===== config.mk =====
export PLATFORM = ihp-sg13g2
export DESIGN_NAME = mul_div_unit
export DESIGN_NICKNAME = d
export VERILOG_FILES = /design/src/rtl/mdu_pkg.sv /design/src/rtl/mdu_step.sv /design/src/rtl/mul_div_unit.sv
export SDC_FILE = /design/constraint.sdc
export NUM_CORES = 1
export LEC_CHECK = 0
export BUFFER_PORTS_ARGS = -buffer_cell sg13g2_buf_2
export CORE_ASPECT_RATIO = 0.75
export CORE_MARGIN = 22
export CORE_UTILIZATION = 31
export DETAILED_ROUTE_END_ITERATION = 8
export GPL_TIMING_DRIVEN = 0
export PLACE_DENSITY = 0.54
export SYNTH_ARGS = -nofsm -noshare
export SYNTH_HDL_FRONTEND = slang
export SYNTH_SLANG_ARGS = --single-unit

===== constraint.sdc =====
create_clock -name clk -period 2.93 [get_ports clk]
set_input_delay 0 -clock clk [delete_from_list [all_inputs] [get_ports clk]]
set_output_delay 0 -clock clk [all_outputs]
set_load 0.05 [all_outputs]

===== src/rtl/mdu_pkg.sv =====
// Shared definitions for the iterative multiply/divide unit.
package mdu_pkg;

    localparam int DEFAULT_WIDTH = 32;

    typedef enum logic [1:0] {
        OP_MULLO = 2'b00,
        OP_MULHU = 2'b01,
        OP_DIVU  = 2'b10,
        OP_REMU  = 2'b11
    } op_e;

    typedef enum logic [1:0] {
        IDLE = 2'b00,
        RUN  = 2'b01,
        DONE = 2'b10
    } state_e;

endpackage


===== src/rtl/mdu_step.sv =====
// One iteration of the shared datapath: shift-add multiply or restoring divide.
// The {hi, lo} pair is the product register for multiply and {rem, quot} for divide.
module mdu_step
    import mdu_pkg::*;
#(
    parameter int WIDTH = DEFAULT_WIDTH
) (
    input  logic             i_is_div,
    input  logic [WIDTH:0]   i_hi,
    input  logic [WIDTH-1:0] i_lo,
    input  logic [WIDTH-1:0] i_opnd,
    output logic [WIDTH:0]   o_hi,
    output logic [WIDTH-1:0] o_lo
);

    logic [WIDTH-1:0] w_addend;
    logic [WIDTH:0]   w_sum;
    logic [WIDTH:0]   w_rem_sh;
    logic [WIDTH+1:0] w_trial;

    // Next {hi, lo}: multiply adds a into hi when lo[0] is set and shifts right
    // with the carry; divide shifts left and keeps the trial subtraction if it
    // did not go negative.
    always_comb begin
        w_addend = i_lo[0] ? i_opnd : '0;
        // hi is always below 2^WIDTH in multiply mode, so bit WIDTH of the sum is the carry
        w_sum    = i_hi + {1'b0, w_addend};
        // the stored remainder is always below the divisor, so its top bit is zero
        w_rem_sh = {i_hi[WIDTH-1:0], i_lo[WIDTH-1]};
        w_trial  = {1'b0, w_rem_sh} - {2'b00, i_opnd};
        o_hi     = {1'b0, w_sum[WIDTH:1]};
        o_lo     = {w_sum[0], i_lo[WIDTH-1:1]};
        if (i_is_div) begin
            if (!w_trial[WIDTH+1]) begin
                o_hi = w_trial[WIDTH:0];
                o_lo = {i_lo[WIDTH-2:0], 1'b1};
            end else begin
                o_hi = w_rem_sh;
                o_lo = {i_lo[WIDTH-2:0], 1'b0};
            end
        end
    end

endmodule


===== src/rtl/mul_div_unit.sv =====
// Iterative unsigned multiply/divide unit: fixed WIDTH+1 edge latency from
// accept to the done pulse, one datapath iteration per RUN cycle.
module mul_div_unit
    import mdu_pkg::*;
#(
    parameter int WIDTH = DEFAULT_WIDTH
) (
    input  logic             clk,
    input  logic             rst,
    input  logic             start,
    input  logic [1:0]       op,
    input  logic [WIDTH-1:0] operand_a,
    input  logic [WIDTH-1:0] operand_b,
    output logic [WIDTH-1:0] result,
    output logic             busy,
    output logic             done,
    output logic             div_by_zero
);

    localparam int CW = $clog2(WIDTH);

    state_e           r_state;
    state_e           w_state_nxt;
    logic [CW-1:0]    r_cnt;
    op_e              r_op;
    logic [WIDTH:0]   r_hi;
    logic [WIDTH-1:0] r_lo;
    logic [WIDTH-1:0] r_opnd;
    logic             w_accept;
    logic             w_last;
    logic             w_is_div;
    logic [WIDTH:0]   w_hi_nxt;
    logic [WIDTH-1:0] w_lo_nxt;

    assign w_is_div = (r_op == OP_DIVU) || (r_op == OP_REMU);

    mdu_step #(
        .WIDTH (WIDTH)
    ) u_step (
        .i_is_div (w_is_div),
        .i_hi     (r_hi),
        .i_lo     (r_lo),
        .i_opnd   (r_opnd),
        .o_hi     (w_hi_nxt),
        .o_lo     (w_lo_nxt)
    );

    // Next-state, accept/last-iteration strobes and status outputs.
    always_comb begin
        w_state_nxt = r_state;
        w_accept    = 1'b0;
        w_last      = 1'b0;
        busy        = 1'b0;
        done        = 1'b0;
        case (r_state)
            IDLE: begin
                if (start) begin
                    w_accept    = 1'b1;
                    w_state_nxt = RUN;
                end
            end
            RUN: begin
                busy = 1'b1;
                if (r_cnt == CW'(WIDTH - 1)) begin
                    w_last      = 1'b1;
                    w_state_nxt = DONE;
                end
            end
            DONE: begin
                done = 1'b1;
                if (start) begin
                    w_accept    = 1'b1;
                    w_state_nxt = RUN;
                end else begin
                    w_state_nxt = IDLE;
                end
            end
            default: w_state_nxt = IDLE;
        endcase
    end

    // State register.
    always_ff @(posedge clk) begin
        if (rst) r_state <= IDLE;
        else     r_state <= w_state_nxt;
    end

    // Iteration counter, cleared on accept and advanced once per RUN cycle.
    always_ff @(posedge clk) begin
        if (rst)           r_cnt <= '0;
        else if (w_accept) r_cnt <= '0;
        else if (busy)     r_cnt <= r_cnt + 1'b1;
    end

    // Operand latch and working registers; a reset leaves them stale because
    // the next accept reloads them before they are used.
    always_ff @(posedge clk) begin
        if (w_accept) begin
            r_op   <= op_e'(op);
            r_hi   <= '0;
            r_lo   <= op[1] ? operand_a : operand_b;
            r_opnd <= op[1] ? operand_b : operand_a;
        end else if (busy) begin
            r_hi   <= w_hi_nxt;
            r_lo   <= w_lo_nxt;
        end
    end

    // Result and divide-by-zero flag, written only by the final iteration.
    always_ff @(posedge clk) begin
        if (rst) begin
            result      <= '0;
            div_by_zero <= 1'b0;
        end else if (w_last) begin
            result      <= (r_op == OP_MULHU || r_op == OP_REMU) ? w_hi_nxt[WIDTH-1:0] : w_lo_nxt;
            div_by_zero <= w_is_div && (r_opnd == '0);
        end
    end

endmodule

==> results <==
- In this run the worst hold path is classified as input pin to flop.
- The post-CTS clock slew at the launch and capture registers of the worst setup and hold paths is 0.02 ns.
- The horizontal extent of the die is roughly 370 um.
- Walking the worst path, the cells encountered are buf_8 > buf_2 > inv_2 > a221oi_1 > or4_1 > buf_4 > a221oi_1 > buf_4 > a221oi_1 > buf_4 > a21oi_2 > buf_8 > nand2_2 > buf_8 > nor2_1 > xnor2_1 > mux4_1 > a21oi_1.
- In this run the vertical extent of the chip is 289 um.
- The final critical path takes up 99.6% of the cycle.
- Setup violations remaining at the end of the flow were counted as 0.
- In this run, synthesis produced a sequential element count of 139.
- The largest stage delay on the critical path is 0.34 ns.
- The data arrival time of the critical path is roughly 3.1 ns.
- The flow ran to the end, but the final reports show violations.
- The count of buffers inserted at the top-level ports is a little over 100.
- The synthesized netlist contains 39 unique library cells.
- For this run, design rule violations remaining after detail routing come to 0.
- In this run the cell area of the synthesized design comes to 24,800 um2.
- The initial antenna violation count is 0.
- The leakage power is ~3.1 uW.
- The number of max-cap violations is 0.
- STA classifies the critical path startpoint as a flop.
- TritonCTS built the clock tree.
- The detailed-route wire length is between 90 and 100 mm.
- The total vias in the final route is 16,800.
- The final critical delay including setup and external delays is approximately 2.9 ns.
- The via count of the first global-routing pass is 16,200.
- The top cell type by area accounts for 27.5% of the synthesized area.
- The remaining global-route overflow is 0.
- The final reports fail on max-fanout violations.
- The library cell with the largest summed area after synthesis is dfrbpq_1.
- Once detail routing completed, the nets flagged for antenna violations numbered 0.
- The number of CTS-inserted buffers is 49.
- The cell with the largest stage delay on the worst path is mux4_1.
- Before antenna repair, the detailed router went through 5 iterations.
- The aggregate global-route resource usage is 11.9%.
- The congestion estimate from routability-driven global placement came to about 0.53.
- By area the synthesized netlist is led by dfrbpq_1 27%, o21ai_1 9.7%, a21oi_1 5.6%, mux2_1 5.6%, nand2_1 5.5%.
- The root buffer selected by CTS is buf_16.
- The final HPWL from detailed placement is a little over 80 mm.
- For this run, the number of Yosys warnings is 1.
- Across the VDD grid, the largest voltage drop is between 6 and 7 mV.
- For hold timing, the worst endpoint is r_opnd[16].
- The worst register-to-register path has a setup slack of about 0.012 ns.
- For this configuration, the core starts out at a cell density of between 30% and 40%.
- The relative max-transition margin is a little over four fifths.
- The maximum number of buffers from clock root to sink is 3.
- The number of max-fanout violations in the final report is 1.
- The final-layout worst hold slack is 0.0456 ns.
- The wire length per cell is ~40 um.
- Counting every instance in the synthesized netlist gives ~1,900.
- The global-route wire length before repair is approximately 140 mm.
- The final setup TNS is 0 ns.
- For the worst flop-to-flop path, the logic depth is 18.
- Of the cells placed in the final design, the portion with a size suffix greater than 1 is 11.7%.
- The class of the most critical setup path is flop to flop.
- The startpoint identified for the worst hold timing path is operand_b[16].
- The worst hold path was traced through 3 stages.
- At the pin with the least slew margin, the transition time is between 0.4 and 0.5 ns.
- The required time of the critical path is ~3.1 ns.
- Using the TritonRoute via totals, the vias-per-cell ratio works out to 6.79.
- The launching point of the worst reg2reg path is r_opnd[1].
- The final-report hold violation count is 0.
- Sorting the synthesized cells by how often they occur yields 265 x o21ai_1, 186 x nand2_1, 159 x buf_1.
- The flow inserted 0 tap cells.
- The number of H-tree levels is 5.
- The nature of the critical path endpoint is a flop.
- The power per cell area is 365 nW/um2.
- The maximum number of pins on one net before global-route repair is 17.
- Yosys instantiated no cell more often than o21ai_1.
- In this run the worst path has a maximum fanout of 8.
- The later pin in the worst-skew pair is clocked with a latency of approximately 0.32 ns.
- In this run the count of I/O pins placed on the die edge is 104.
- Across the routed clock network, the largest skew measured is 0.0281 ns.
- The net total in the final layout is about 2,500.
- The top achievable clock speed is 343 MHz.
- The max-slew violation count is 0.
- The total die area is 107,000 um2.
- The terminus of the critical flop-to-flop path is result[15].
- The dominant register cell in the synthesized netlist is dfrbpq_1.
- The placement row count is 64.
- Setup repair after global routing left no endpoint under its margin.
- The floorplan core area is 78,800 um2.
- The synthesis-to-finish area growth is 27.4%.
- The number of antenna diodes in the final layout is 0.
- In this run, the number of DRC markers left after iteration 0 of detailed routing was between 1,500 and 2,000.
- CTS saw roughly 140 sinks.
- Dividing the synthesized area by the synthesized cell count gives 12.7 um2.
- The proportion of synthesized chip area in sequential cells is ~27%.
## kinds of logic (layout without fill, tap and decap cells)
kind of cell / after synthesis / after routing / synth area share, %
multiplexers: 86 / 86 / 7.03
XOR/XNOR: 100 / 100 / 5.86
AND/OR/NAND/NOR: 743 / 743 / 26.1
buffers and inverters: 307 / 699 / 10.6
AO/OA/AOI/OAI: 569 / 569 / 22.9
flip-flops: 139 / 139 / 27.5
other: 1 / 139 / 0.0293
## worst max-delay path by stage
stage          slack, ns       from          to  cells after the start
3_3_place_gp       -0.04  r_opnd[1]  result[22]                     17
4_1_cts             0.01    r_lo[0]  result[24]                     21
6_report            0.01  r_opnd[1]  result[15]                     18
5_1_grt            0.008    r_hi[2]   result[7]                     19
3_5_place_dp       -1.39    r_lo[0]  result[24]                     21
2_1_floorplan       0.81   r_lo[31]  result[22]                     17
## flip-flops by register name (all words and copies together), names as in the netlist
name         count
r_hi            33
r_op             2
r_opnd          32
div_by_zero      1
r_cnt            5
r_lo            32
result          32
r_state          2
## area by class of cell
| cell class | instances | area, um2 |
|---|---|---|
| plain buffers | 239 | 2280 |
| multi-input cells | 1498 | 15400 |
| repair buffers | 332 | 3410 |
| flip-flops and latches | 139 | 6810 |
| inverters | 68 | 379 |
| tie cells | 139 | 1010 |
| clock buffers | 49 | 2220 |
| clock inverters | 11 | 59.9 |
| fillers | 5109 | 47300 |
## report_power, final
| part | total [uW] | switching (uW) | internal (uW) |
|---|---|---|---|
| clock network | 3390 | 957 | 2430 |
| logic | 5060 | 3160 | 1900 |
| registers | 3060 | 97.7 | 2970 |
| total | 11500 | 4220 | 7300 |
## per-stage QoR
step	total power (uW)	std cells	utilization (%)	instance area, um2	setup WS, ns
after global routing	11900	2475	40.0	31500	0.00783
after global placement	7410	2184	33.8	26700	-0.0406
after CTS	11200	2463	39.7	31300	0.0128
after floorplan	6100	2083	-	25800	0.814
final	11500	2475	40.0	31500	0.0123
after detailed placement	7680	2331	35.2	27800	-1.39
## layout by cell type (no fill, tap or decap), types with 73 or more instances in the layout
cell type	Yosys	routed
nor2_1	144	144
buf_2	43	160
nand2_1	186	186
tiehi	1	139
a21oi_1	154	154
o21ai_1	265	265
inv_1	66	76
mux2_1	76	75
buf_1	159	287
nor2b_1	78	77
xnor2_1	73	73
dfrbpq_1	139	139
## worst max-delay path, delay by kind of cell, from the launching register on
family	cells	cell delay, ns
AO/OA/AOI/OAI	5	0.55
XOR/XNOR	1	0.33
AND/OR/NAND/NOR	3	0.47
multiplexers	1	0.34
flip-flops	1	0.18
buffers and inverters	8	0.94
## timing repair
action	4_1_cts	5_1_grt
resized for setup	42	21
hold buffers	62	4
pin swaps	8	10
endpoints found under the hold margin	37	2
endpoints found under the setup margin	57	32
setup buffers	10	8
## routing by layer
| metal | track usage (%) | wire [um] |
|---|---|---|
| Metal2 | 24.5 | 40000 |
| Metal3 | 21.7 | 49800 |
| Metal4 | 1.03 | 8320 |
| Metal5 | 0.582 | 1630 |
No activity file was read; power rests on OpenSTA's default activity.
